`src/rtl/stack_pkg.sv`:
```
// Shared constants and command decode for the operand stack.
package stack_pkg;

   localparam int STACK_WIDTH = 8;
   localparam int STACK_DEPTH = 16;

   typedef enum logic [2:0] {
      CMD_NONE,
      CMD_PUSH,
      CMD_POP,
      CMD_TOS,
      CMD_ILLEGAL
   } cmd_t;

   // One-hot check of the three command strobes; any overlap is illegal.
   function automatic cmd_t decode_cmd(input logic push, input logic pop, input logic tos);
      unique case ({push, pop, tos})
         3'b000:  return CMD_NONE;
         3'b100:  return CMD_PUSH;
         3'b010:  return CMD_POP;
         3'b001:  return CMD_TOS;
         default: return CMD_ILLEGAL;
      endcase
   endfunction

endpackage

```
`src/rtl/stack_ram.sv`:
```
// DEPTH x WIDTH register file: synchronous write, asynchronous read.
// Contents are deliberately not reset; the stack pointer defines validity.
module stack_ram
   import stack_pkg::*;
#(
   parameter int WIDTH = STACK_WIDTH,
   parameter int DEPTH = STACK_DEPTH,
   localparam int AW   = $clog2(DEPTH)
) (
   input  logic             clk,
   input  logic             we,
   input  logic [AW-1:0]    waddr,
   input  logic [WIDTH-1:0] wdata,
   input  logic [AW-1:0]    raddr,
   output logic [WIDTH-1:0] rdata
);

   logic [WIDTH-1:0] mem [DEPTH];

   // Write port, committed at the clock edge so a following read sees it.
   always_ff @(posedge clk) begin
      if (we) mem[waddr] <= wdata;
   end

   assign rdata = mem[raddr];

endmodule

```
`src/rtl/stack_unit.sv`:
```
// Hardware operand stack: one push/pop/tos command per cycle, registered
// top-of-stack output, full/empty status and sticky error flags.
module stack_unit
   import stack_pkg::*;
#(
   parameter int WIDTH = STACK_WIDTH,
   parameter int DEPTH = STACK_DEPTH,
   localparam int CNT_W = $clog2(DEPTH) + 1
) (
   input  logic             clk,
   input  logic             rst,
   input  logic             push,
   input  logic             pop,
   input  logic             tos,
   input  logic [WIDTH-1:0] din,
   input  logic             clr_err,
   output logic [WIDTH-1:0] dout,
   output logic             dout_vld,
   output logic             empty,
   output logic             full,
   output logic [CNT_W-1:0] count,
   output logic             ovf_err,
   output logic             udf_err,
   output logic             cmd_err
);

   localparam int AW = $clog2(DEPTH);

   logic [CNT_W-1:0] sp;       // next free slot; equals occupancy
   logic [WIDTH-1:0] rdata;
   cmd_t             cmd;
   logic             do_push, do_read, do_pop;
   logic             ovf_now, udf_now, ill_now;
   logic [AW-1:0]    waddr, raddr;

   assign count = sp;
   assign empty = (sp == '0);
   assign full  = (sp == CNT_W'(DEPTH));

   assign cmd     = decode_cmd(push, pop, tos);
   assign do_push = (cmd == CMD_PUSH) && !full;
   assign do_read = ((cmd == CMD_POP) || (cmd == CMD_TOS)) && !empty;
   assign do_pop  = (cmd == CMD_POP) && !empty;
   assign ovf_now = (cmd == CMD_PUSH) && full;
   assign udf_now = ((cmd == CMD_POP) || (cmd == CMD_TOS)) && empty;
   assign ill_now = (cmd == CMD_ILLEGAL);

   // Address truncation is safe: no write when full, no read when empty.
   assign waddr = sp[AW-1:0];
   assign raddr = AW'(sp - CNT_W'(1));

   stack_ram #(.WIDTH(WIDTH), .DEPTH(DEPTH)) u_ram (
      .clk   (clk),
      .we    (do_push),
      .waddr (waddr),
      .wdata (din),
      .raddr (raddr),
      .rdata (rdata)
   );

   // Pointer, output register and sticky flags; a new error beats clr_err.
   always_ff @(posedge clk or posedge rst) begin
      if (rst) begin
         sp       <= '0;
         dout     <= '0;
         dout_vld <= 1'b0;
         ovf_err  <= 1'b0;
         udf_err  <= 1'b0;
         cmd_err  <= 1'b0;
      end else begin
         dout_vld <= do_read;
         if (do_read) dout <= rdata;
         if (do_push)     sp <= sp + CNT_W'(1);
         else if (do_pop) sp <= sp - CNT_W'(1);
         ovf_err <= ovf_now | (ovf_err & ~clr_err);
         udf_err <= udf_now | (udf_err & ~clr_err);
         cmd_err <= ill_now | (cmd_err & ~clr_err);
      end
   end

endmodule

```
`config.mk`:
```
export PLATFORM = asap7
export DESIGN_NAME = stack_unit
export DESIGN_NICKNAME = d
export VERILOG_FILES = /design/src/rtl/stack_pkg.sv /design/src/rtl/stack_ram.sv /design/src/rtl/stack_unit.sv
export SDC_FILE = /design/constraint.sdc
export NUM_CORES = 1
export LEC_CHECK = 0
export ABC_CLOCK_PERIOD_IN_PS = 300
export BUFFER_PORTS_ARGS = -buffer_cell BUFx4_ASAP7_75t_R
export CAP_MARGIN = 20
export CORE_ASPECT_RATIO = 1.2
export CORE_MARGIN = 1
export CORE_UTILIZATION = 35
export CORNER = BC
export DETAILED_ROUTE_END_ITERATION = 10
export PLACE_DENSITY = 0.5
export SYNTH_ARGS = -nofsm -noshare
export SYNTH_HDL_FRONTEND = slang
export SYNTH_SLANG_ARGS = --single-unit
```
`constraint.sdc`:
```
# times in ps, capacitances in fF
create_clock -name clk -period 300 [get_ports clk]
set_input_delay 60 -clock clk [delete_from_list [all_inputs] [get_ports clk]]
set_output_delay 60 -clock clk [all_outputs]
set_load 5 [all_outputs]
```
==> results of run 1 <==
==> synthesized netlist by cell type <==
master / n / area share
AND2x2: 5 / 0.0043
AND3x1: 5 / 0.0043
AND4x1: 4 / 0.0040
AND5x2: 2 / 0.0057
AO211x2: 1 / 0.0023
AO21x1: 84 / 0.071
AO32x1: 3 / 0.0034
BUFx2: 44 / 0.031
BUFx3: 19 / 0.016
BUFx4f: 2 / 0.0023
BUFx6f: 5 / 0.0071
DFFASRHQNx1: 17 / 0.063
DFFHQNx1: 128 / 0.36
INVx1: 85 / 0.036
INVx2: 2 / 0.0011
INVx3: 2 / 0.0014
MAJx2: 1 / 0.0013
NAND2x1: 137 / 0.12
NOR2x1: 66 / 0.056
NOR3x2: 1 / 0.0028
OA211x2: 73 / 0.083
OA21x2: 67 / 0.066
OAI21x1: 1 / 0.0011
OR2x2: 1 / 0.00085
OR3x1: 39 / 0.033
OR4x1: 8 / 0.0079
OR5x1: 3 / 0.0034
TIEHIx1: 1 / 0.00043
XNOR2x1: 2 / 0.0034
XNOR2x2: 5 / 0.0078
==> cell usage in the layout (no fill, tap or decap) <==
| cell | n |
|---|---|
| NAND2x1 | 137 |
| DFFHQNx1 | 128 |
| INVx1 | 85 |
| AO21x1 | 84 |
| OA211x2 | 73 |
| OA21x2 | 67 |
| NOR2x1 | 66 |
| OR3x1 | 39 |
| BUFx4 | 33 |
| DFFASRHQNx1 | 17 |
| TIEHIx1 | 17 |
| BUFx10 | 16 |
| BUFx3 | 15 |
| OR4x1 | 8 |
| INVx3 | 7 |
| XNOR2x2 | 5 |
| AND2x2 | 5 |
| AND3x1 | 5 |
| AND4x1 | 4 |
| OR5x1 | 3 |
| AO32x1 | 3 |
| BUFx12 | 3 |
| AND5x2 | 2 |
| XNOR2x1 | 2 |
| INVx2 | 2 |
| INVx5 | 2 |
| BUFx2 | 2 |
| BUFx6f | 2 |
| AO211x2 | 1 |
| NOR3x2 | 1 |
| OAI21x1 | 1 |
| MAJx2 | 1 |
| OR2x2 | 1 |
| BUFx24 | 1 |
==> cell type report <==
| class | count | area (um^2) |
|---|---|---|
| Tie cell | 17 | 0.744 |
| Timing Repair Buffer | 49 | 4.87 |
| Clock inverter | 7 | 0.569 |
| Tap cell | 138 | 4.02 |
| Fill cell | 1402 | 179 |
| Sequential cell | 145 | 43.8 |
| Clock buffer | 23 | 4.65 |
| Inverter | 89 | 3.98 |
| Multi-Input combinational cell | 508 | 49.3 |
==> sequential cells by signal, indices dropped and copies added, names as in the netlist <==
register / count
cmd_err: 1
dout_vld: 1
udf_err: 1
dout: 8
u_ram.mem: 128
count: 5
ovf_err: 1
==> cell families after synthesis <==
logic type      after synthesis  synth area share
compound gates              229             0.227
xor+xnor                      7            0.0112
fa+ha+maj                     1           0.00128
buf+inv                     159            0.0954
flops                       145             0.425
other cells                   1          0.000425
simple gates                271             0.239
==> path summary, 6_finish.rpt <==
path,startpoint,endpoint,depth (start not counted)
max in group asynchronous,rst,dout[1],2
min in group asynchronous,rst,cmd_err,2
max,count[0],full,4
max reg2reg,count[1],dout[2],5
min,clr_err,udf_err,3
min reg2reg,u_ram.mem[6][5],u_ram.mem[6][5],2
==> worst max-delay path, stage by stage, from the launching register on <==
cell and delay (ps):
DFFASRHQNx1 75, AND4x1 47, NAND2x1 14, INVx1 8
BUFx4 21
==> report_power, final <==
| part | internal, mW | total [mW] | switching (mW) | leakage (nW) |
|---|---|---|---|---|
| registers | 1.21 | 1.43 | 0.224 | 19.4 |
| clock network | 0.448 | 0.748 | 0.300 | 4.84 |
| logic | 0.821 | 1.55 | 0.729 | 44.6 |
| total | 2.48 | 3.73 | 1.25 | 68.8 |
==> per-stage QoR <==
step                      worst slack [ps]  utilization  cell area [um^2]  power, mW
after global placement                49.7        0.367               107       3.00
after detailed placement              46.9        0.367               107       3.01
final                                 8.01        0.385               112       3.73
after floorplan                       70.5            -               104       2.83
after CTS                             8.12        0.385               112       3.75
after global routing                 0.135        0.385               112       3.85
==> routing by layer <==
metal  share of wire  up-vias
M1                 -     2690
M2              0.42     3846
M3              0.50      279
M4             0.066       35
M5             0.018        0
M6                 0        0
M7                 0        -
==> results.ini, run 1 <==
[logic_synthesis]
ys_ff_latch = 145
ys_warn_count = 1
yosysSeqAreaShare = 0.425
postSynthAreaPerCell_um2 = 0.127
synth_area_um2 = 103
syn_inst = 813
yosysUniqueCellTypes = 30

[drt]
post-route-drc-count = 0
ant_nets = 0
wl_m4_um = 148
drtPass1Iterations = 4
wl_um = 2250
vias = 6850
wl_m2_um = 939
drt_first_iter_violations = 131
vias_per_cell = 7.02
wl_per_cell_um = 2.30
wl_m3_um = 1120

[timing]
drv_slew = 0
setup_tns_ps = 0
tightest_slew_ps = 120
slew_headroom = 0.624
fin_crit_ps = 292
rsz0062_at_grt = false
setup_viol = 0
hold_viol = 0
max_freq_ghz = 3.42
hold_slack_ps = 20.0
skew_ps = 3.98
fin_crit_sh = 0.973

[die]
die_width_um = 17.7
core-area_um2 = 291
die_area_um2 = 367
rows = 69
initial_core_util = 0.354
io_pins = 33
die_h_um = 20.8

[global_routing]
grt_pass1_vias = 6225
grt.total_usage = 0.0759
busiest_layer = M2
grt_pass1_wl_um = 3400
m2_usage = 0.178
m4_usage = 0.0185
overflow = 0
m3_usage = 0.154
grt_max_degree = 67

[power_and_ir_drop]
ir_drop_v = 0.00958
leakage_nw = 68.8
power.density_mw_per_mm2 = 33400

[clock_tree]
h-tree-depth = 4
cts_hold_buf = 0
root_buffer = BUFx4
cts_resized = 0
tritoncts = built
cts_made_buffers = 17
clkSlewWorstSetupHoldPaths_ps = 12
cts_setup_buffers = 0
cts_buffer_depth = 2
tritoncts_num_sinks = 145
clock_latency_ps = 64

[placed_design]
dp_hpwl_um = 1470
gp_congestion = 0.548
placed_cells_incl_taps = 946
io_buffers = 32

[hold_path]
min_path_type = in -> reg

[cells_and_area]
layout-drive-gt1-share = 0.285
nets = 841
fin_cells = 976
diodes = 0
synthToLayoutAreaGrowth_pct = 8.73

[run]
drv_cap = 0

[worst_setup_path]
r2r_slack_ps = 40
worstSetupStartpointType = register
required_ps = 240
critPathArrivalTime_ps = 232
end_kind = output port
critPathMaxFanout = 13
worstSetupPathType = reg -> out

[outcome]
status = completed

Power figures use the tool's default switching activity.
==> run 2: changes to the inputs <==
- ABC_AREA: not set -> 1
- BUFFER_PORTS_ARGS: -buffer_cell BUFx4_ASAP7_75t_R -> not set
- DONT_BUFFER_PORTS: not set -> 1
- PLACE_DENSITY: 0.5 -> 0.49
==> results.ini, run 2 <==
[outcome]
status = completed

[die]
core-area_um2 = 308  ; +6.1%
initial_core_util = 0.355  ; +0.000961
rows = 71  ; +2.9%
die_width_um = 18.1  ; +2.8%
io_pins = 33  ; unchanged
die_h_um = 21.4  ; +2.8%
die_area_um2 = 388  ; +5.7%

[timing]
tightest_slew_ps = 160  ; +39.8 ps
skew_ps = 4.39  ; +0.415 ps
max_freq_ghz = 3.71  ; +8.4%
drv_slew = 0  ; unchanged
setup_tns_ps = 0  ; unchanged
rsz0062_at_grt = false
fin_crit_sh = 0.898  ; -0.0756
slew_headroom = 0.499  ; -0.124
hold_viol = 0  ; unchanged
setup_viol = 0  ; unchanged
fin_crit_ps = 269  ; -22.7 ps

[placed_design]
io_buffers = 0  ; -100%
dp_hpwl_um = 1590  ; +8.4%
gp_congestion = 0.542  ; -1.1%

[clock_tree]
tritoncts_num_sinks = 145  ; unchanged
root_buffer = BUFx4
tritoncts = built
clock_latency_ps = 65  ; about the same
h-tree-depth = 4  ; unchanged
clkSlewWorstSetupHoldPaths_ps = 12  ; about the same
cts_made_buffers = 17  ; unchanged
cts_buffer_depth = 2  ; unchanged

[cells_and_area]
final_cell_mix = INVx1 (161), DFFHQNx1 (128), NAND2x1 (102)
largest_register = u_ram.mem
final_common_cell = INVx1
layout-drive-gt1-share = 0.126  ; -0.159
largest_reg_flops = 128  ; unchanged
synthToLayoutAreaGrowth_pct = 7.61
diodes = 0  ; unchanged
nets = 880  ; +4.6%

[power_and_ir_drop]
switching_power_mw = 1.69  ; +35%
clkPwrFrac = 0.176  ; -0.024
pwr-share-comb = 0.464  ; +0.048
p_total_mw = 4.04  ; +8.3%
switching_share = 0.418  ; +0.0823
ir_drop_v = 0.0122  ; +27%
power.density_mw_per_mm2 = 34300  ; +2.8%
leakage_nw = 68.6  ; -0.28%
internal_power_mw = 2.35  ; -5.2%
seqPwrFrac = 0.359  ; -0.025

[logic_synthesis]
postSynthAreaPerCell_um2 = 0.130  ; +2.6%
ys_warn_count = 1  ; unchanged
synthArstFlopShare = 0.117  ; unchanged
yosys-top-cells-area = DFFHQNx1 (34%), OAI21x1 (9.4%), NAND2x1 (8.2%), AOI22x1 (6.5%), INVx1 (6.4%)
syn_inst = 843  ; +3.7%
yosysTopAreaCell = DFFHQNx1
ys.flop_type = DFFHQNx1
yosysUniqueCellTypes = 28  ; -6.7%
synth_area_um2 = 109  ; +6.4%
synthMostInstantiatedCell = INVx1
ys_ff_latch = 145  ; unchanged
synth_common_cells = INVx1 (161), DFFHQNx1 (128), NAND2x1 (102)
yosysSeqAreaShare = 0.400  ; -0.0256
synth.top_cell.area_share = 0.341  ; -0.0218

[worst_setup_path]
worstSetupPathType = reg -> out
worstSetupStartpointType = register
worstReg2RegStart = count[3]
end_kind = output port
critPathMaxFanout = 7  ; -6
critPathArrivalTime_ps = 209  ; -23 ps
cp-startpoint = count[3]
required_ps = 240  ; about the same

[drt]
drt_first_iter_violations = 52  ; -60%
vias = 6624  ; -3.3%
ant_nets = 0  ; unchanged
vias_per_cell = 6.49  ; -7.6%
wl_per_cell_um = 2.24  ; -2.7%
post-route-drc-count = 0  ; unchanged
wl_um = 2290  ; +1.7%
drtPass1Iterations = 3  ; -1

[global_routing]
grt_max_degree = 25  ; -63%
grt.total_usage = 0.0751  ; -0.000853
m2_usage = 0.180  ; +0.00151
overflow = 0  ; unchanged
grt_pass1_wl_um = 3500  ; +3.0%
m3_usage = 0.149  ; -0.00512
grt_pass1_vias = 5980  ; -3.9%
m4_usage = 0.0225  ; +0.00398
busiest_layer = M2

[run]
drv_cap = 0  ; unchanged

[hold_path]
min_path_type = in -> reg
hold_start = din[4]

==> run 2: cell types whose count changed after synthesis, moves of 33 or more <==
cell     change
AO21x1      -35
AOI21x1     +45
AOI22x1     +49
INVx1       +76
NAND2x1     -35
NAND3x1     +33
OA211x2     -73
OA21x2      -65
OAI21x1     +87
OR3x1       -39
==> run 2: layout make-up <==
| type | instances | area (um^2) |
|---|---|---|
| clock inverters | 8 | 0.627 |
| inverters | 166 | 7.35 |
| tie cells | 17 | 0.744 |
| flip-flops and latches | 145 | 43.8 |
| fillers | 1515 | 191 |
| repair buffers | 32 | 2.70 |
| well taps | 142 | 4.14 |
| clock buffers | 24 | 4.39 |
| multi-input cells | 487 | 54.1 |
==> run 2: worst paths after layout <==
path                                    end  slack [ps]  depth (start not counted)
hold / removal              u_ram.mem[0][4]          10                          2
setup / recovery                      empty          31                          4
hold reg to reg            u_ram.mem[15][2]          46                          2
max in group asynchronous           dout[6]         265                          1
setup reg to reg            u_ram.mem[2][3]          56                          7
min in group asynchronous          dout_vld          12                          1
==> run 2: cells by family (layout without fill, tap and decap cells) <==
family	count (synthesis)	after routing	share of synthesized area
buffers and inverters	210	230	0.106
XOR/XNOR	5	5	0.00733
AO/OA/AOI/OAI	237	237	0.253
other	1	17	0.000400
AND/OR/NAND/NOR	245	245	0.234
flip-flops	145	145	0.400
==> run 2: routing by layer <==
metal / vias to the layer above / wire (um)
M1: 2685 / -
M5: 0 / 28
M4: 26 / 129
M2: 3740 / 997
M7: - / 0
M6: 0 / 0
M3: 173 / 1130
==> run 2: power by group through the flow <==
stage	combinational, mW	sequential [mW]	clock [mW]
2_1_floorplan	1.71	1.46	0
3_3_place_gp	1.89	1.48	0
3_5_place_dp	1.89	1.48	0
4_1_cts	1.90	1.45	0.723
5_1_grt	1.98	1.47	0.745
6_report	1.88	1.45	0.712
==> run 2: timing repair <==
action	4_1_cts	5_1_grt
setup buffers	0	0
endpoints found under the hold margin	10	0
hold buffers	11	0
setup endpoints to repair	0	0
gates resized for setup	0	0
==> run 2: metrics by stage <==
step           instance area, um^2   util  std cells  hold WS, ps  setup WS [ps]
2_1_floorplan                  110      -        859         37.8           80.3
3_3_place_gp                   112  0.363        978         38.7           54.7
3_5_place_dp                   112  0.363        978         38.8           52.1
4_1_cts                        118  0.382       1021         7.06           27.5
5_1_grt                        118  0.382       1021         5.36           19.6
6_report                       118  0.382       1021         9.52           30.7
==> run 2: worst max-delay path, stage by stage, from the launching register on <==
cell         delay [ps]
DFFASRHQNx1          62
NAND2x1              25
NOR2x2               17
NAND2x1              18
INVx1                23
==> run 3: changes to the inputs <==
- SYNTH_HIERARCHICAL: not set -> 1
- SYNTH_MINIMUM_KEEP_SIZE: not set -> 0
==> results.ini, run 3 <==
[logic_synthesis]
yosys-top-cells-area = DFFHQNx1 (34%), NAND2x1 (15%), OA21x2 (11%), AOI21x1 (10%), DFFASRHQNx1 (5.9%)
postSynthAreaPerCell_um2 = 0.135  ; +3.9%
yosysSeqAreaShare = 0.398  ; -0.00170
synthArstFlopShare = 0.117  ; unchanged
synth.top_cell.area_share = 0.340  ; -0.00145
yosysUniqueCellTypes = 31  ; +11%
synth_common_cells = NAND2x1 (188), DFFHQNx1 (128), OA21x2 (117)
ys_warn_count = 33  ; +32
synth_area_um2 = 110  ; +0.43%
yosysTopAreaCell = DFFHQNx1
ys_ff_latch = 145  ; unchanged
ys.flop_type = DFFHQNx1
syn_inst = 815  ; -3.3%
synthMostInstantiatedCell = NAND2x1

[clock_tree]
cts_setup_buffers = 0  ; unchanged
cts_buffer_depth = 2  ; unchanged
clock_latency_ps = 64  ; about the same
clkSlewWorstSetupHoldPaths_ps = 12  ; about the same
cts_made_buffers = 17  ; unchanged
h-tree-depth = 4  ; unchanged
tritoncts = built
tritoncts_num_sinks = 145  ; unchanged
root_buffer = BUFx4

[hold_path]
hold_end = u_ram/mem[7][1]
whs_path_depth = 1  ; -1
hold_start = din[1]
min_path_type = in -> reg

[cells_and_area]
layout-drive-gt1-share = 0.287  ; +0.161
final_core_util = 0.380  ; -0.00189
diodes = 0  ; unchanged
nets = 848  ; -3.6%
largest_register = u_ram/mem
synthToLayoutAreaGrowth_pct = 6.98
final_cell_mix = NAND2x1 (187), DFFHQNx1 (128), OA21x2 (117)
nFillCells = 1497  ; -1.2%
largest_reg_flops = 128  ; unchanged
final_common_cell = NAND2x1

[worst_setup_path]
worst_r2r_path_depth = 11  ; +4
worstReg2RegStart = count[0]
cp_slowest_stage_delay_ps = 61  ; about the same
path_buf_inv = 3  ; +2
r2r_end = dout[0]
worst-path-stages = 3  ; -1
critPathArrivalTime_ps = 223  ; +14 ps
crit_slowest_cell = DFFASRHQNx1
required_ps = 240  ; about the same
worstSetupStartpointType = register
critPathTopFamily = buffers and inverters
worstSetupPathType = reg -> out
end_kind = output port
r2r_slack_ps = 27  ; -29 ps
critPathMaxFanout = 61  ; +54
worstPathCellList = BUFx8, INVx2, BUFx3

[timing]
drv_slew = 0  ; unchanged
slew_headroom = 0.581  ; +0.0814
hold_viol = 0  ; unchanged
fin_crit_sh = 0.944  ; +0.0466
setup_viol = 0  ; unchanged
tightest_slew_ps = 134  ; -26.1 ps
rsz0062_at_grt = false
setup_tns_ps = 0  ; unchanged
fin_crit_ps = 283  ; +14.0 ps
skew_ps = 4.10  ; -0.292 ps
max_freq_ghz = 3.53  ; -4.9%

[die]
die_area_um2 = 389  ; +0.38%
initial_core_util = 0.355  ; about the same
die_width_um = 18.2  ; +0.19%
io_pins = 33  ; unchanged
rows = 71  ; unchanged
core-area_um2 = 310  ; +0.34%
die_h_um = 21.4  ; +0.19%

[drt]
wl_m3_um = 1310  ; +15%
ant_nets = 0  ; unchanged
wl_um = 2520  ; +10%
wl_per_cell_um = 2.55  ; +14%
drtPass1Iterations = 4  ; +1
highest_layer = M5
wl_m2_um = 1040  ; +4.2%
post-route-drc-count = 0  ; unchanged
wl_m4_um = 124  ; -3.9%
drt_first_iter_violations = 103  ; +98%
vias_per_cell = 7.09  ; +9.3%
vias = 7004  ; +5.7%

[global_routing]
overflow = 0  ; unchanged
grt.total_usage = 0.0793  ; +0.00422
grt_pass1_wl_um = 3740  ; +6.9%
grt_pass1_vias = 6387  ; +6.8%
grt_max_degree = 62  ; +150%

[run]
drv_cap = 0  ; unchanged

[power_and_ir_drop]
switching_power_mw = 1.97  ; +16%
leakage_nw = 70.7  ; +3.0%
clkPwrFrac = 0.162  ; -0.014
power.density_mw_per_mm2 = 40300  ; +17%
ir_drop_v = 0.0157  ; +29%
seqPwrFrac = 0.336  ; -0.023
switching_share = 0.415  ; -0.00318
pwr-share-comb = 0.502  ; +0.038
p_total_mw = 4.74  ; +17%
internal_power_mw = 2.77  ; +18%

[placed_design]
dp_hpwl_um = 1670  ; +5.3%
gp_congestion = 0.551  ; +1.6%
io_buffers = 0  ; unchanged

[outcome]
status = completed

-- run 3: changes by cell type after synthesis, sizes merged, moves of 44 or more --
cell,change
OAI21,-48
OA21,+115
AOI21,+49
NAND2,+80
INV,-120
AOI22,-49
NOR2,-44
-- run 3: worst max-delay path by stage --
stage                        start       end  slack (ps)
after floorplan           count[0]   dout[1]          40
after global routing      count[0]  count[0]           7
after detailed placement  count[0]   dout[7]          34
final                     count[0]  count[0]          17
after CTS                 count[0]  count[0]           1
after global placement    count[0]   dout[4]          36
-- run 3: power by group through the flow --
stage / registers, mW / clock network (mW) / logic (mW)
floorplan: 1.59 / 0 / 2.21
global placement: 1.62 / 0 / 2.37
detailed placement: 1.62 / 0 / 2.37
CTS: 1.59 / 0.774 / 2.39
global route: 1.61 / 0.795 / 2.50
finish: 1.59 / 0.765 / 2.38
-- run 3: layout make-up --
cell class | count | area (um^2) | share of cell area
multi-input combinational | 572 | 58.3 | 0.496
sequential | 145 | 43.8 | 0.372
clock buffer | 25 | 4.93 | 0.0419
tap | 142 | 4.14 | 0.0352
timing repair buffer | 35 | 3.05 | 0.0259
inverter | 46 | 2.20 | 0.0187
tie | 17 | 0.744 | 0.00632
clock inverter | 6 | 0.481 | 0.00409
-- run 3: through the flow --
| step | cell area [um^2] | std cells | setup slack (ps) | hold slack [ps] |
|---|---|---|---|---|
| 2_1_floorplan | 111 | 831 | 40.4 | 37.8 |
| 3_3_place_gp | 111 | 938 | 36.5 | 39.3 |
| 3_5_place_dp | 111 | 938 | 33.6 | 39.1 |
| 4_1_cts | 117 | 980 | 1.22 | 0.169 |
| 5_1_grt | 118 | 988 | 7.15 | 0.0207 |
| 6_report | 118 | 988 | 16.7 | 3.28 |
-- run 3: layer usage --
metal,GRT usage,up-vias
M1,-,2691
M2,0.180,4017
M3,0.169,260
M4,0.0182,36
M5,0.0163,0
M6,0,0
M7,0,-
-- run 3: timing repair --
item | 4_1_cts | 5_1_grt
cloned | 0 | 0
setup endpoints to repair | 2 | 1
gates resized for setup | 2 | 1
endpoints found under the hold margin | 27 | 12
hold buffers | 11 | 8
-- run 3: cells by family after synthesis --
logic type / share of synthesized area
compound gates: 0.282
xor+xnor: 0.00743
buf+inv: 0.0718
flops: 0.398
other cells: 0.000398
simple gates: 0.240
